## src/rtl/mem_arbiter_if.sv

```systemverilog
// Bundle of the requester-side (ports A and B) and mem_ctrl-side signals of
// mem_arbiter. The slave modport is the arbiter's view; master is the view of
// whatever drives the requests and models mem_ctrl.
interface mem_arbiter_if #(
  parameter int ADDR_W = 16,
  parameter int DATA_W = 16
);
  // port A: instruction fetch, read-only
  logic              I_a_req;
  logic [ADDR_W-1:0] I_a_addr;
  logic              O_a_ack;
  // port B: load/store
  logic              I_b_req;
  logic              I_b_write;
  logic [ADDR_W-1:0] I_b_addr;
  logic [DATA_W-1:0] I_b_wdata;
  logic              O_b_ack;
  // shared response
  logic [DATA_W-1:0] O_rdata;
  logic              O_err;
  // mem_ctrl request stream
  logic              O_exec;
  logic              O_write;
  logic [ADDR_W-1:0] O_addr;
  logic [DATA_W-1:0] O_wdata;
  logic              I_ready;
  logic [DATA_W-1:0] I_rdata;

  modport slave (
    input  I_a_req, I_a_addr, I_b_req, I_b_write, I_b_addr, I_b_wdata,
           I_ready, I_rdata,
    output O_a_ack, O_b_ack, O_rdata, O_err, O_exec, O_write, O_addr, O_wdata
  );

  modport master (
    output I_a_req, I_a_addr, I_b_req, I_b_write, I_b_addr, I_b_wdata,
           I_ready, I_rdata,
    input  O_a_ack, O_b_ack, O_rdata, O_err, O_exec, O_write, O_addr, O_wdata
  );
endinterface

```

## src/rtl/mem_arbiter.sv

```systemverilog
// Two-port arbiter in front of mem_ctrl. Port A (fetch, read-only) and port B
// (load/store) share a single exec/write/addr/data request stream; one
// transaction is outstanding at a time, and a watchdog aborts transactions
// that mem_ctrl never finishes.
// Optional feature: define MEM_ARB_RR_EN for round-robin arbitration on
// simultaneous requests; otherwise port B has fixed priority over port A.
module mem_arbiter #(
  parameter int ADDR_W  = 16,
  parameter int DATA_W  = 16,
  parameter int TIMEOUT = 255   // max WAIT cycles before abort, 0 disables
) (
  input  logic           I_clk,
  input  logic           I_reset,
  mem_arbiter_if.slave   bus
);

  // Watchdog needs at least one bit even when it is disabled.
  localparam int WD_W = (TIMEOUT > 0) ? $clog2(TIMEOUT + 1) : 1;

  typedef enum logic [1:0] {IDLE, ISSUE, WAIT, DONE} state_e;
  typedef enum logic {PORT_A, PORT_B} port_e;

  state_e            state_q, state_d;
  port_e             grant_q, grant_d;
  logic              write_q, write_d;
  logic [ADDR_W-1:0] addr_q,  addr_d;
  logic [DATA_W-1:0] wdata_q, wdata_d;
  logic [DATA_W-1:0] rdata_q, rdata_d;
  logic              err_q,   err_d;
  logic [WD_W-1:0]   wd_q,    wd_d;
  logic [WD_W-1:0]   wd_inc;
  logic              win_b;

  // Saturating increment: the watchdog never wraps back to zero.
  assign wd_inc = (&wd_q) ? wd_q : wd_q + WD_W'(1);

`ifdef MEM_ARB_RR_EN
  logic last_b_q, last_b_d;

  // On a tie, grant the port that was not served last.
  assign win_b = bus.I_b_req && (!bus.I_a_req || !last_b_q);

  // Remember which port completed, updated as the transaction retires.
  always_comb begin
    last_b_d = last_b_q;
    if (state_q == DONE) last_b_d = (grant_q == PORT_B);
  end

  // Last-served flag register; port A counts as last served after reset.
  always_ff @(posedge I_clk or posedge I_reset) begin
    if (I_reset) last_b_q <= 1'b0;
    else         last_b_q <= last_b_d;
  end
`else
  // Fixed priority: B wins whenever it requests; A can starve.
  assign win_b = bus.I_b_req;
`endif

  // Next-state and datapath capture for the IDLE->ISSUE->WAIT->DONE sequence.
  always_comb begin
    // NOTE: every signal gets its hold value first so no path leaves it unassigned (no latches).
    state_d = state_q;
    grant_d = grant_q;
    write_d = write_q;
    addr_d  = addr_q;
    wdata_d = wdata_q;
    rdata_d = rdata_q;
    err_d   = err_q;
    wd_d    = wd_q;
    case (state_q)
      IDLE: begin
        if ((bus.I_a_req || bus.I_b_req) && bus.I_ready) begin
          err_d = 1'b0;
          if (win_b) begin
            grant_d = PORT_B;
            write_d = bus.I_b_write;
            addr_d  = bus.I_b_addr;
            wdata_d = bus.I_b_wdata;
          end else begin
            grant_d = PORT_A;
            write_d = 1'b0;
            addr_d  = bus.I_a_addr;
          end
          state_d = ISSUE;
        end
      end
      // I_ready is not looked at here: mem_ctrl drops it while exec is high.
      ISSUE: state_d = WAIT;
      WAIT: begin
        wd_d = wd_inc;
        // wd_q == 0 marks the first WAIT cycle, which never completes.
        if ((wd_q != '0) && bus.I_ready) begin
          if (!write_q) rdata_d = bus.I_rdata;
          state_d = DONE;
        end else if ((TIMEOUT != 0) && (wd_inc == WD_W'(TIMEOUT))) begin
          err_d   = 1'b1;
          state_d = DONE;
        end
      end
      DONE: begin
        wd_d    = '0;
        state_d = IDLE;
      end
      default: state_d = IDLE;
    endcase
  end

  // State and latched-request registers with asynchronous reset.
  always_ff @(posedge I_clk or posedge I_reset) begin
    if (I_reset) begin
      state_q <= IDLE;
      grant_q <= PORT_B;
      write_q <= 1'b0;
      addr_q  <= '0;
      wdata_q <= '0;
      rdata_q <= '0;
      err_q   <= 1'b0;
      wd_q    <= '0;
    end else begin
      // NOTE: non-blocking assignments so every register samples pre-edge values.
      state_q <= state_d;
      grant_q <= grant_d;
      write_q <= write_d;
      addr_q  <= addr_d;
      wdata_q <= wdata_d;
      rdata_q <= rdata_d;
      err_q   <= err_d;
      wd_q    <= wd_d;
    end
  end

  // Strobes decode the state register, so reset removes them immediately.
  assign bus.O_exec  = (state_q == ISSUE);
  assign bus.O_a_ack = (state_q == DONE) && (grant_q == PORT_A);
  assign bus.O_b_ack = (state_q == DONE) && (grant_q == PORT_B);
  assign bus.O_err   = (state_q == DONE) && err_q;
  assign bus.O_write = write_q;
  assign bus.O_addr  = addr_q;
  assign bus.O_wdata = wdata_q;
  assign bus.O_rdata = rdata_q;

endmodule
```

## src/flat_wrapper.sv

```systemverilog
// flat-port wrapper written by rule: the top's interface ports become plain ports
module mem_arbiter_flat 
#(
  parameter int ADDR_W  = 16,
  parameter int DATA_W  = 16,
  parameter int TIMEOUT = 255                                              
)
  (I_clk, I_reset, bus_I_a_req, bus_I_a_addr, bus_I_b_req, bus_I_b_write, bus_I_b_addr, bus_I_b_wdata, bus_I_ready, bus_I_rdata, bus_O_a_ack, bus_O_b_ack, bus_O_rdata, bus_O_err, bus_O_exec, bus_O_write, bus_O_addr, bus_O_wdata);
  mem_arbiter_if #(.ADDR_W(ADDR_W), .DATA_W(DATA_W)) bus_i ();
  input  logic I_clk;
  input  logic I_reset;
  input wire logic [$bits(bus_i.I_a_req)-1:0] bus_I_a_req;
  input wire logic [$bits(bus_i.I_a_addr)-1:0] bus_I_a_addr;
  input wire logic [$bits(bus_i.I_b_req)-1:0] bus_I_b_req;
  input wire logic [$bits(bus_i.I_b_write)-1:0] bus_I_b_write;
  input wire logic [$bits(bus_i.I_b_addr)-1:0] bus_I_b_addr;
  input wire logic [$bits(bus_i.I_b_wdata)-1:0] bus_I_b_wdata;
  input wire logic [$bits(bus_i.I_ready)-1:0] bus_I_ready;
  input wire logic [$bits(bus_i.I_rdata)-1:0] bus_I_rdata;
  output wire logic [$bits(bus_i.O_a_ack)-1:0] bus_O_a_ack;
  output wire logic [$bits(bus_i.O_b_ack)-1:0] bus_O_b_ack;
  output wire logic [$bits(bus_i.O_rdata)-1:0] bus_O_rdata;
  output wire logic [$bits(bus_i.O_err)-1:0] bus_O_err;
  output wire logic [$bits(bus_i.O_exec)-1:0] bus_O_exec;
  output wire logic [$bits(bus_i.O_write)-1:0] bus_O_write;
  output wire logic [$bits(bus_i.O_addr)-1:0] bus_O_addr;
  output wire logic [$bits(bus_i.O_wdata)-1:0] bus_O_wdata;
  assign bus_i.I_a_req = bus_I_a_req;
  assign bus_i.I_a_addr = bus_I_a_addr;
  assign bus_i.I_b_req = bus_I_b_req;
  assign bus_i.I_b_write = bus_I_b_write;
  assign bus_i.I_b_addr = bus_I_b_addr;
  assign bus_i.I_b_wdata = bus_I_b_wdata;
  assign bus_i.I_ready = bus_I_ready;
  assign bus_i.I_rdata = bus_I_rdata;
  assign bus_O_a_ack = bus_i.O_a_ack;
  assign bus_O_b_ack = bus_i.O_b_ack;
  assign bus_O_rdata = bus_i.O_rdata;
  assign bus_O_err = bus_i.O_err;
  assign bus_O_exec = bus_i.O_exec;
  assign bus_O_write = bus_i.O_write;
  assign bus_O_addr = bus_i.O_addr;
  assign bus_O_wdata = bus_i.O_wdata;
  mem_arbiter #(.ADDR_W(ADDR_W), .DATA_W(DATA_W), .TIMEOUT(TIMEOUT)) u_core (.I_clk(I_clk), .I_reset(I_reset), .bus(bus_i));
endmodule
```

## config.mk

```make
export PLATFORM = asap7
export DESIGN_NAME = mem_arbiter_flat
export DESIGN_NICKNAME = d
export VERILOG_FILES = /design/src/rtl/mem_arbiter_if.sv /design/src/rtl/mem_arbiter.sv /design/src/flat_wrapper.sv
export SDC_FILE = /design/constraint.sdc
export NUM_CORES = 1
export LEC_CHECK = 0
export BUFFER_PORTS_ARGS = -buffer_cell BUFx4_ASAP7_75t_R
export CORE_ASPECT_RATIO = 0.75
export CORE_MARGIN = 3
export CORE_UTILIZATION = 50
export CORNER = BC
export CTS_CLUSTER_SIZE = 14
export DETAILED_ROUTE_END_ITERATION = 12
export PLACE_DENSITY = 0.8
export SETUP_SLACK_MARGIN = 2.0
export SYNTH_ARGS = -nofsm -noshare
export SYNTH_HDL_FRONTEND = slang
export SYNTH_SLANG_ARGS = --single-unit
```

## constraint.sdc

```tcl
# times in ps, capacitances in fF
create_clock -name I_clk -period 365 [get_ports I_clk]
set_clock_uncertainty 10 [all_clocks]
set_input_delay 18.25 -clock I_clk [delete_from_list [all_inputs] [get_ports I_clk]]
set_output_delay 18.25 -clock I_clk [all_outputs]
set_load 2 [all_outputs]
```

After elaboration in Yosys (flattened, before gate mapping)
Cells that the tools add are included.
W data, S select, Z words.
{ "word_totals": {"mem_bits_ro": 0, "out_inout_bits": 53, "reg_bits": 61, "n_memories": 0, "latchBits": 0, "wordCells": 48, "ram_bits": 0} }
{ "op_classes": {"div": 0, "eq_ne": 8, "order_cmp": 0, "n_bitwise": 2, "shift": 0, "muxes": 13, "addsub": 1, "reduce_logical": 16, "multipliers": 0} }
{ "op_table": {"columns": ["operator", "count"], "rows": [
  ["$mux W16", 1],
  ["$pmux W8 S2", 1],
  ["$add A8 B1 Y8 const B", 1],
  ["$eq A8 B8 Y1 const B", 1],
  ["$mux W8", 1],
  ["$pmux W2 S4", 1],
  ["$reduce_and A8 Y1", 1],
  ["$reduce_bool A8 Y1", 1],
  ["$mux W2", 3],
  ["$reduce_and A3 Y1", 2],
  ["$logic_and A1 B1 Y1", 5],
  ["$mux W1", 5],
  ["$eq A2 B2 Y1 const B", 2],
  ["$ne A2 B1 Y1 const B", 2],
  ["$reduce_and A2 Y1", 2],
  ["$reduce_and A4 Y1", 1],
  ["$reduce_bool A2 Y1", 2],
  ["$ne A3 B1 Y1 const B", 1],
  ["$eq A2 B1 Y1 const B", 1],
  ["$logic_not A2 Y1", 1],
  ["$ne A2 B2 Y1 const B", 1],
  ["$not A1 Y1", 2],
  ["$pmux W1 S2", 1],
  ["$logic_or A1 B1 Y1", 1]
]} }

Longest topological paths before layout
Gate-level depths: netlist (run 1).
{ "logic_depth": {"word_depth": 6, "mapped_depth": 6} }

Worst setup path before layout (run 1)
OpenSTA, ideal clock, no wires.
{ "synth_timing": {"kind": "reg2reg", "start": "register u_core.state_q[1]", "end": "register u_core.rdata_q[8] (netlist: u_core.bus.O_rdata[8])", "setup_ps": 14.6, "synth_period_minus_slack_ps": 185.3, "arrival_time_ps": 160.7, "path_slack_ps": 179.7, "stages_incl_launch_ff": 7, "required_time_ps": 340.4, "path_cell_list": "DFFASRHQNx1 INVx1 AND3x1 BUFx3 BUFx2 AO21x1 OA21x2"} }
{ "synth_via": {"elab_chain_len": 2} }
{ "synth_lines": {"columns": ["item", "line_no", "source"], "rows": [
  ["from (decl)", "mem_arbiter.sv:23", "state_e state_q, state_d;"],
  ["from (signal assigned)", "mem_arbiter.sv:121", "state_q <= state_d;"],
  ["$eq A2 B2 Y1", "mem_arbiter.sv:70", "case (state_q)"],
  ["$reduce_and A3 Y1 (no source line)", null, null],
  ["to (signal assigned)", "mem_arbiter.sv:126", "rdata_q <= rdata_d;"],
  ["to (decl)", "mem_arbiter.sv:28", "logic [DATA_W-1:0] rdata_q, rdata_d;"]
]} }
No other way between the ends.
A chain may end at the register's enable or synchronous reset.

Worst setup path after layout (run 1)
{ "layout_timing": {"start": "register u_core.state_q[1]", "end": "register u_core.rdata_q[9] (netlist: u_core.bus.O_rdata[9])"} }
The elaborated chain is that of the path after synthesis.

==> impl_metrics.toml, run 1 <==
[logic_synthesis]
yosysSeqAreaShare_pct = 49.7
synth_fa_ha_area_share_pct = 0
yosysTopAreaCellShare_pct = 49.7
netlist-cell-type-count = 28
synth-xor-area-share_pct = 0.345
yosys_register_bits = 61
synth_top_cell_by_area = "DFFASRHQNx1"
synth.area.top_cells = "DFFASRHQNx1, OA21x2, INVx1"
synth_area_per_cell_um2 = 0.140
synth_simple_gate_area_share_pct = 13.2
syn_inst = 333
yosys_warnings = 1
syn_area_um2 = 46.5
synth_comb_area_leader = "compound AO/OA/AOI/OAI gates"
synth_compound_area_share_pct = 25.9

[cells_and_area]
layout.nets = 680
diodes = 0
final_common_cell = "BUFx4"
area_delta_synth_final_pct = 52.3
final_cell_mix = "BUFx4, BUFx2, INVx1"
drive_gt1_share_pct = 51.7
num-fill-cells = 395

[route]
drt-initial-drc-count = 74
detail_route.wl_per_cell_um = 2.00
via_count = 4092
firstDrtPassIters = 4
finalWirelength_um = 1350
antenna_left = 0
drc = 0
drt-vias-per-instance = 6.06

[pwr]
powerDensity_nw_per_um2 = 20700
p_comb_share_pct = 52.0
p_int_uw = 940
sequentialPowerShare_pct = 35.3
peakVddDrop_uv = 8080
p_leak_uw = 0.0375
clkPwrFrac_pct = 12.7
p_sw_uw = 528
swShare_pct = 36.0
p_total_uw = 1470

[worst_setup_path]
crit_fanout = 22
regToRegSetupSlack_ps = 119
cp-start-kind = "flip-flop"
slowest_delay_ps = 50
crit_family = "simple AND/OR/NAND/NOR gates"
path_cells = "BUFx3, INVx1, AND3x1, NAND2x2, OA21x2"
crit_cells = 5
worstPathArrival_ps = 268
end_kind = "flip-flop"
worstSetupPathType = "reg -> reg"
timing.critical_path.buf_inv = 2
r2r_start = "u_core.state_q[1]$_DFFE_PP0P_"
reg2reg_to = "u_core.bus.O_rdata[9]$_DFFE_PP0P_"
r2r_cells = 5
cp.required_ps = 387
cp_slowest_cell = "AND3x1"

[timing]
tightest_slew_ps = 218
rsz0062_at_grt = "false"
hold_viol_final = 0
setup_tns_ps = 0
finalCritPeriodShare_pct = 67.3
slew_headroom_pct = 31.8
max_freq_ghz = 4.07
slew_violations = 0
layout_min_cycle_time_ps = 246
finalSetupViolCount = 0

[global_route]
gr-total-overflow = 0
grt_max_degree = 62
grt_pass1_wl_um = 2100
grt_use_total_pct = 6.61
grt_pass1_vias = 3952

[min_path]
hold_path_end = "u_core.bus.O_write$_DFFE_PP0P_"
hold_depth = 4
hold_start = "bus_I_b_write"
hp-class = "in -> reg"

[place]
globalplace.congestion = 0.532
numPortBuffers = 122
dp_hpwl_um = 983

[clock_tree]
ctsResizeCount = 0
h-tree-depth = 3
numCtsBuffers = 9
ctsLongestPathBuffers = 2
cts_tree = "done"
clk_pin_slew_ps = 16
cts-root-buf = "BUFx4"
cts.sinks = 61
clock_latency_ps = 45

[die]
io_pins = 123
die_w_um = 17.1
dieHeight_um = 14.4
start_util_pct = 51.9
core_area_um2 = 89.7
die_area_um2 = 246
rows = 30

[status]
status = "completed"

[flow_run]
max_cap_violations = 0
==> how the worst max path moves through the flow <==
stage	start	endpoint	slack, ps
5_1_grt	u_core.state_q[1]$_DFFE_PP0P_	u_core.bus.O_rdata[14]$_DFFE_PP0P_	114
4_1_cts	u_core.state_q[0]$_DFFE_PP0P_	u_core.grant_q$_DFFE_PP1P_	123
3_5_place_dp	u_core.state_q[0]$_DFFE_PP0P_	u_core.grant_q$_DFFE_PP1P_	125
3_3_place_gp	u_core.state_q[0]$_DFFE_PP0P_	u_core.grant_q$_DFFE_PP1P_	128
2_1_floorplan	I_reset	u_core.grant_q$_DFFE_PP1P_	175
6_report	u_core.state_q[1]$_DFFE_PP0P_	u_core.bus.O_rdata[9]$_DFFE_PP0P_	119
==> sequential cells by signal, summed over array words and instances, names as in the netlist <==
name	cells
u_core.grant_q	1
u_core.state_q	2
u_core.bus.O_addr	16
u_core.bus.O_wdata	16
u_core.bus.O_write	1
u_core.err_q	1
u_core.bus.O_rdata	16
u_core.wd_q	8
==> logic make-up (layout without fill, tap and decap cells) <==
logic type / Yosys count / in the layout
flip-flops: 61 / 61
AO/OA/AOI/OAI: 110 / 110
other: 1 / 61
XOR/XNOR: 1 / 1
AND/OR/NAND/NOR: 67 / 67
buffers and inverters: 93 / 315
==> cells in the mapped netlist <==
cell	n
BUFx3	7
AOI21x1	20
INVx1	72
AND2x2	4
INVx2	1
AO21x1	20
TIEHIx1	1
OA21x2	42
BUFx2	9
OAI21x1	6
NAND2x1	34
OR4x1	5
AND3x2	1
NOR2x1	8
AND4x1	2
BUFx4f	3
OR2x2	3
XOR2x2	1
OR3x1	4
AO31x2	1
OR5x1	1
AND3x1	3
NOR3x1	1
NAND2x2	1
BUFx6f	1
OA211x2	18
OA31x2	3
DFFASRHQNx1	61
==> repair_timing <==
action | in CTS | in global routing
endpoints found under the hold margin | 51 | 0
setup buffers | 0 | 0
hold buffers | 101 | 0
==> metrics by stage <==
step	instances	utilization [%]	setup slack (ps)	instance area, um2	hold WS (ps)
after global placement	558	69.0	128	61.8	29.0
after CTS	675	79.0	123	70.8	1.06
final	675	79.0	119	70.8	2.07
after global routing	675	79.0	114	70.8	0.949
after floorplan	393	-	175	49.1	13.1
after detailed placement	558	69.0	125	61.8	29.3
==> routing by layer <==
| layer | up-vias | wire, um | GRT usage (%) |
|---|---|---|---|
| M1 | 1559 | - | - |
| M5 | 0 | 129 | 3.89 |
| M7 | - | 0 | 0 |
| M2 | 2126 | 433 | 12.9 |
| M3 | 320 | 600 | 12.0 |
| M4 | 87 | 187 | 3.89 |
| M6 | 0 | 0 | 0 |
==> cell type report <==
cell class | instances | area, um2 | share of cell area, %
sequential | 61 | 23.1 | 32.6
timing repair buffer | 226 | 20.1 | 28.3
multi-input combinational | 178 | 18.4 | 25.9
inverter | 73 | 3.22 | 4.55
tie | 61 | 2.67 | 3.77
tap | 60 | 1.75 | 2.47
clock buffer | 11 | 1.22 | 1.73
clock inverter | 5 | 0.408 | 0.576
==> worst min-delay path, cell delays in order <==
cell and delay (ps):
BUFx2 11, BUFx4 17, AND3x1 12, AO21x1 13
==> power by group through the flow <==
| stage | Combinational (uW) | Clock [uW] | Sequential [uW] |
|---|---|---|---|
| floorplan | 517 | 0 | 496 |
| global placement | 725 | 0 | 521 |
| detailed placement | 733 | 0 | 523 |
| CTS | 765 | 188 | 517 |
| global route | 798 | 196 | 524 |
| finish | 763 | 187 | 518 |
No activity file was read; power rests on OpenSTA's default activity.
==> inputs of run 2 (changes only) <==
==> constraint.sdc (replaced) <==
# times in ps, capacitances in fF
create_clock -name I_clk -period 245 [get_ports I_clk]
set_clock_uncertainty 10 [all_clocks]
set_input_delay 12.25 -clock I_clk [delete_from_list [all_inputs] [get_ports I_clk]]
set_output_delay 12.25 -clock I_clk [all_outputs]
set_load 2 [all_outputs]
==> impl_metrics.toml, run 2 (synthesis gave the netlist of run 1 again) <==
[worst_setup_path]
worstPathArrival_ps = 247
reg2reg_to = "u_core.bus.O_rdata[10]$_DFFE_PP0P_"
worstSetupPathType = "reg -> reg"
r2r_cells = 5
cp.required_ps = 268
crit_family = "simple AND/OR/NAND/NOR gates"
crit_fanout = 17
regToRegSetupSlack_ps = 22
cp_slowest_cell = "AND3x1"
timing.critical_path.buf_inv = 2
slowest_delay_ps = 49
path_cells = "INVx1, AND3x1, NAND2x2, OA21x2, BUFx2"
r2r_start = "u_core.state_q[1]$_DFFE_PP0P_"
cp-start-kind = "flip-flop"
end_kind = "flip-flop"

[route]
via_count = 4383
firstDrtPassIters = 4
wl_m4_um = 192
detail_route.wl_per_cell_um = 1.97
drt-initial-drc-count = 49
antenna_left = 0
drt-vias-per-instance = 5.89
wl_m3_um = 692
finalWirelength_um = 1470
drc = 0
drt-m2-wl_um = 457

[die]
start_util_pct = 51.9
io_pins = 123
die_w_um = 17.1
die_area_um2 = 246
dieHeight_um = 14.4
core_area_um2 = 89.7
rows = 30

[place]
place_area_um2 = 62.2
numPortBuffers = 122
globalplace.congestion = 0.542
dp_hpwl_um = 984

[pwr]
peakVddDrop_uv = 14700
p_total_uw = 2390
powerDensity_nw_per_um2 = 31500
p_leak_uw = 0.0412

[clock_tree]
cts_hold_buf = 119
cts-root-buf = "BUFx4"
postCtsSetupBuffers = 0
clk_pin_slew_ps = 15
numCtsBuffers = 9
cts.sinks = 61
h-tree-depth = 3
ctsLongestPathBuffers = 2
clock_latency_ps = 46
cts_tree = "done"
ctsResizeCount = 0

[cells_and_area]
final_common_cell = "BUFx2"
final_cell_mix = "BUFx2, BUFx4, INVx1"
diodes = 0
layout.nets = 749
final_util_pct = 84.7
area_delta_synth_final_pct = 63.4
drive_gt1_share_pct = 56.6
final_area_um2 = 76.0

[global_route]
grt_pass1_wl_um = 2150
gr-total-overflow = 0
grt_pass1_vias = 4061
grt_use_total_pct = 6.83
grt_max_degree = 36

[status]
status = "completed"

[min_path]
hold_path_end = "u_core.bus.O_addr[10]$_DFFE_PP0P_"
hold_start = "bus_I_b_addr[10]"
hp-class = "in -> reg"
hold_depth = 5

[timing]
slew_headroom_pct = 61.4
rsz0062_at_grt = "false"
hold_viol_final = 0
max_freq_ghz = 4.48
finalCritPeriodShare_pct = 91.2
slew_violations = 0
finalSetupViolCount = 0
tightest_slew_ps = 123
layout_min_cycle_time_ps = 223
setup_tns_ps = 0

[flow_run]
max_cap_violations = 0
[run 2: cell count changes in the layout (fill, tap and decap cells not counted), sizes merged]
cell / previous run / this run
BUF: 237 / 305
INV: 78 / 79
[run 2: where the power goes]
group          switching (uW)  internal [uW]  total, uW
sequential                136            629        765
combinational             562            786       1350
clock                     156            122        278
total                     854           1540       2390
[run 2: worst min-delay path: cells and delay by family]
family	cells	cell delay, ps
buf+inv	3	33
compound gates	2	23
[run 2: metal layers]
| metal | track usage, % | share of wire [%] | vias up |
|---|---|---|---|
| M1 | - | - | 1697 |
| M7 | 0 | 0 | - |
| M3 | 13.1 | 47 | 347 |
| M2 | 12.8 | 31 | 2253 |
| M4 | 4.08 | 13 | 84 |
| M6 | 0 | 0 | 0 |
| M5 | 3.68 | 8.3 | 2 |
[run 2: worst max-delay path by stage]
| stage | cells past startpoint | slack, ps | start | to |
|---|---|---|---|---|
| global placement | 4 | 47 | u_core.state_q[1]$_DFFE_PP0P_ | u_core.bus.O_rdata[12]$_DFFE_PP0P_ |
| floorplan | 6 | 60 | u_core.state_q[1]$_DFFE_PP0P_ | u_core.bus.O_rdata[8]$_DFFE_PP0P_ |
| global route | 5 | 15 | u_core.state_q[1]$_DFFE_PP0P_ | u_core.bus.O_rdata[10]$_DFFE_PP0P_ |
| detailed placement | 4 | 43 | u_core.state_q[1]$_DFFE_PP0P_ | u_core.bus.O_rdata[12]$_DFFE_PP0P_ |
| CTS | 5 | 29 | u_core.state_q[1]$_DFFE_PP0P_ | u_core.bus.O_rdata[7]$_DFFE_PP0P_ |
| finish | 5 | 22 | u_core.state_q[1]$_DFFE_PP0P_ | u_core.bus.O_rdata[10]$_DFFE_PP0P_ |
[run 2: layout make-up]
type	count	area [um2]
sequential	61	23.1
timing repair buffer	295	25.2
clock buffer	10	1.09
clock inverter	6	0.539
inverter	73	3.22
tap	60	1.75
tie	61	2.67
fill	371	13.7
multi-input combinational	178	18.4
[run 2: stage by stage]
stage               hold WS [ps]  setup slack, ps  instances
finish                      1.26             21.5        744
detailed placement          24.2             43.1        562
CTS                        -13.8             28.6        697
floorplan                   7.13             59.7        393
global route                1.46             14.8        744
global placement            24.1             46.6        562
==> inputs of run 3 (changes only) <==
--- a/config.mk
+++ b/config.mk
@@ -13,7 +13,9 @@
 export CTS_CLUSTER_SIZE = 14
 export DETAILED_ROUTE_END_ITERATION = 12
 export PLACE_DENSITY = 0.8
+export REMOVE_ABC_BUFFERS = 1
 export SETUP_SLACK_MARGIN = 2.0
+export SLEW_MARGIN = 20
 export SYNTH_ARGS = -nofsm -noshare
 export SYNTH_HDL_FRONTEND = slang
 export SYNTH_SLANG_ARGS = --single-unit
==> impl_metrics.toml, run 3 (synthesis gave the netlist of run 1 again) <==
[global_route]
grt_pass1_wl_um = 2270
grt_max_degree = 38
grt_use_total_pct = 7.19
grt_pass1_vias = 4212
gr-total-overflow = 0

[worst_setup_path]
cp-start-kind = "flip-flop"
cp_slowest_cell = "DFFASRHQNx1"
timing.critical_path.buf_inv = 2
slowest_delay_ps = 49
crit_cells = 5
worstPathArrival_ps = 252
crit_fanout = 17
r2r_cells = 5
crit_family = "simple AND/OR/NAND/NOR gates"
end_kind = "flip-flop"
path_cells = "BUFx3, AND3x1, NAND2x2, OA21x2, BUFx2"
cp.required_ps = 268
worstSetupPathType = "reg -> reg"

[place]
numPortBuffers = 122
dp_hpwl_um = 1010
dp_cells = 563
place_area_um2 = 62.3
globalplace.congestion = 0.524

[timing]
tightest_slew_ps = 124
setup_tns_ps = 0
layout_min_cycle_time_ps = 229
max_freq_ghz = 4.37
slew_headroom_pct = 61.4
fin_hold_ws_ps = 1.10
finalCritPeriodShare_pct = 93.4
finalSetupViolCount = 0
hold_viol_final = 0
slew_violations = 0
rsz0062_at_grt = "false"

[clock_tree]
postCtsSetupBuffers = 0
h-tree-depth = 3
cts-root-buf = "BUFx4"
cts_tree = "done"
cts.sinks = 61
numCtsBuffers = 9
ctsResizeCount = 0
clk_pin_slew_ps = 16
cts_hold_buf = 119
ctsLongestPathBuffers = 2
clock_latency_ps = 46

[route]
detail_route.wl_per_cell_um = 2.06
firstDrtPassIters = 3
wl_m4_um = 234
via_count = 4459
drc = 0
drt-m2-wl_um = 506
wl_m3_um = 684
finalWirelength_um = 1530
drt-vias-per-instance = 5.98
drt-initial-drc-count = 93
antenna_left = 0

[die]
io_pins = 123
dieHeight_um = 14.4
die_w_um = 17.1
die_area_um2 = 246
rows = 30
core_area_um2 = 89.7
start_util_pct = 51.9

[status]
status = "completed"

[cells_and_area]
multi_input_area_um2 = 18.4
final_cell_mix = "BUFx2, BUFx4, INVx1"
layout.nets = 751
fin_cells = 746
final_area_um2 = 76.3
regArea_um2 = 23.1
num-fill-cells = 322
area_delta_synth_final_pct = 64.1
final_common_cell = "BUFx2"
drive_gt1_share_pct = 56.7
diodes = 0

[flow_run]
max_cap_violations = 0

[min_path]
hp-class = "in -> reg"
hold_depth = 5

[pwr]
p_leak_uw = 0.0415
powerDensity_nw_per_um2 = 31800
peakVddDrop_uv = 14300
## run 3: cell count changes in the layout (fill, tap and decap cells not counted)
cell	delta
INVx4	-3
BUFx12	+2
BUFx2	+2
BUFx3	+1
BUFx8	-1
INVx3	+1
## run 3: metrics by stage
stage          worst slack [ps]  utilization, %  power [uW]
5_1_grt                    9.80            85.1        2510
3_5_place_dp               34.9            69.5        1880
6_report                   16.1            85.1        2430
2_1_floorplan             -39.9               -        1460
4_1_cts                    20.1            81.2        2340
3_3_place_gp               36.9            69.5        1870
## run 3: metal layers
metal,vias to the layer above,global-route usage (%),part of all wire [%]
M3,356,13.0,45
M2,2331,14.4,33
M4,71,4.53,15
M7,-,0,0
M1,1701,-,-
M6,0,0,0
M5,0,3.50,7.1
## run 3: where the power goes
part | total, uW | internal, uW | switching (uW)
Sequential | 768 | 629 | 138
Clock | 308 | 158 | 150
Combinational | 1350 | 782 | 568
## run 3: cell type report
class	count	share of cell area, %
tie	61	3.50
timing repair buffer	297	33.3
clock buffer	12	1.91
clock inverter	4	0.459
inverter	73	4.22
tap	60	2.29
sequential	61	30.3
multi-input combinational	178	24.1
## run 3: worst min-delay path: cells and delay by family
kind                   cells  cell delay, ps
buffers and inverters      2              28
AO/OA/AOI/OAI              2              22
AND/OR/NAND/NOR            1               7
## run 3: worst paths after layout
kind	startpoint	slack [ps]	to
min reg2reg	u_core.bus.O_addr[6]$_DFFE_PP0P_	31	u_core.bus.O_addr[6]$_DFFE_PP0P_
max reg2reg	u_core.state_q[0]$_DFFE_PP0P_	16	u_core.bus.O_rdata[1]$_DFFE_PP0P_
max	u_core.state_q[0]$_DFFE_PP0P_	16	u_core.bus.O_rdata[1]$_DFFE_PP0P_
max in group asynchronous	I_reset	143	u_core.bus.O_addr[11]$_DFFE_PP0P_
min	bus_I_a_addr[6]	1	u_core.bus.O_addr[6]$_DFFE_PP0P_
min in group asynchronous	I_reset	12	u_core.bus.O_wdata[0]$_DFFE_PP0P_
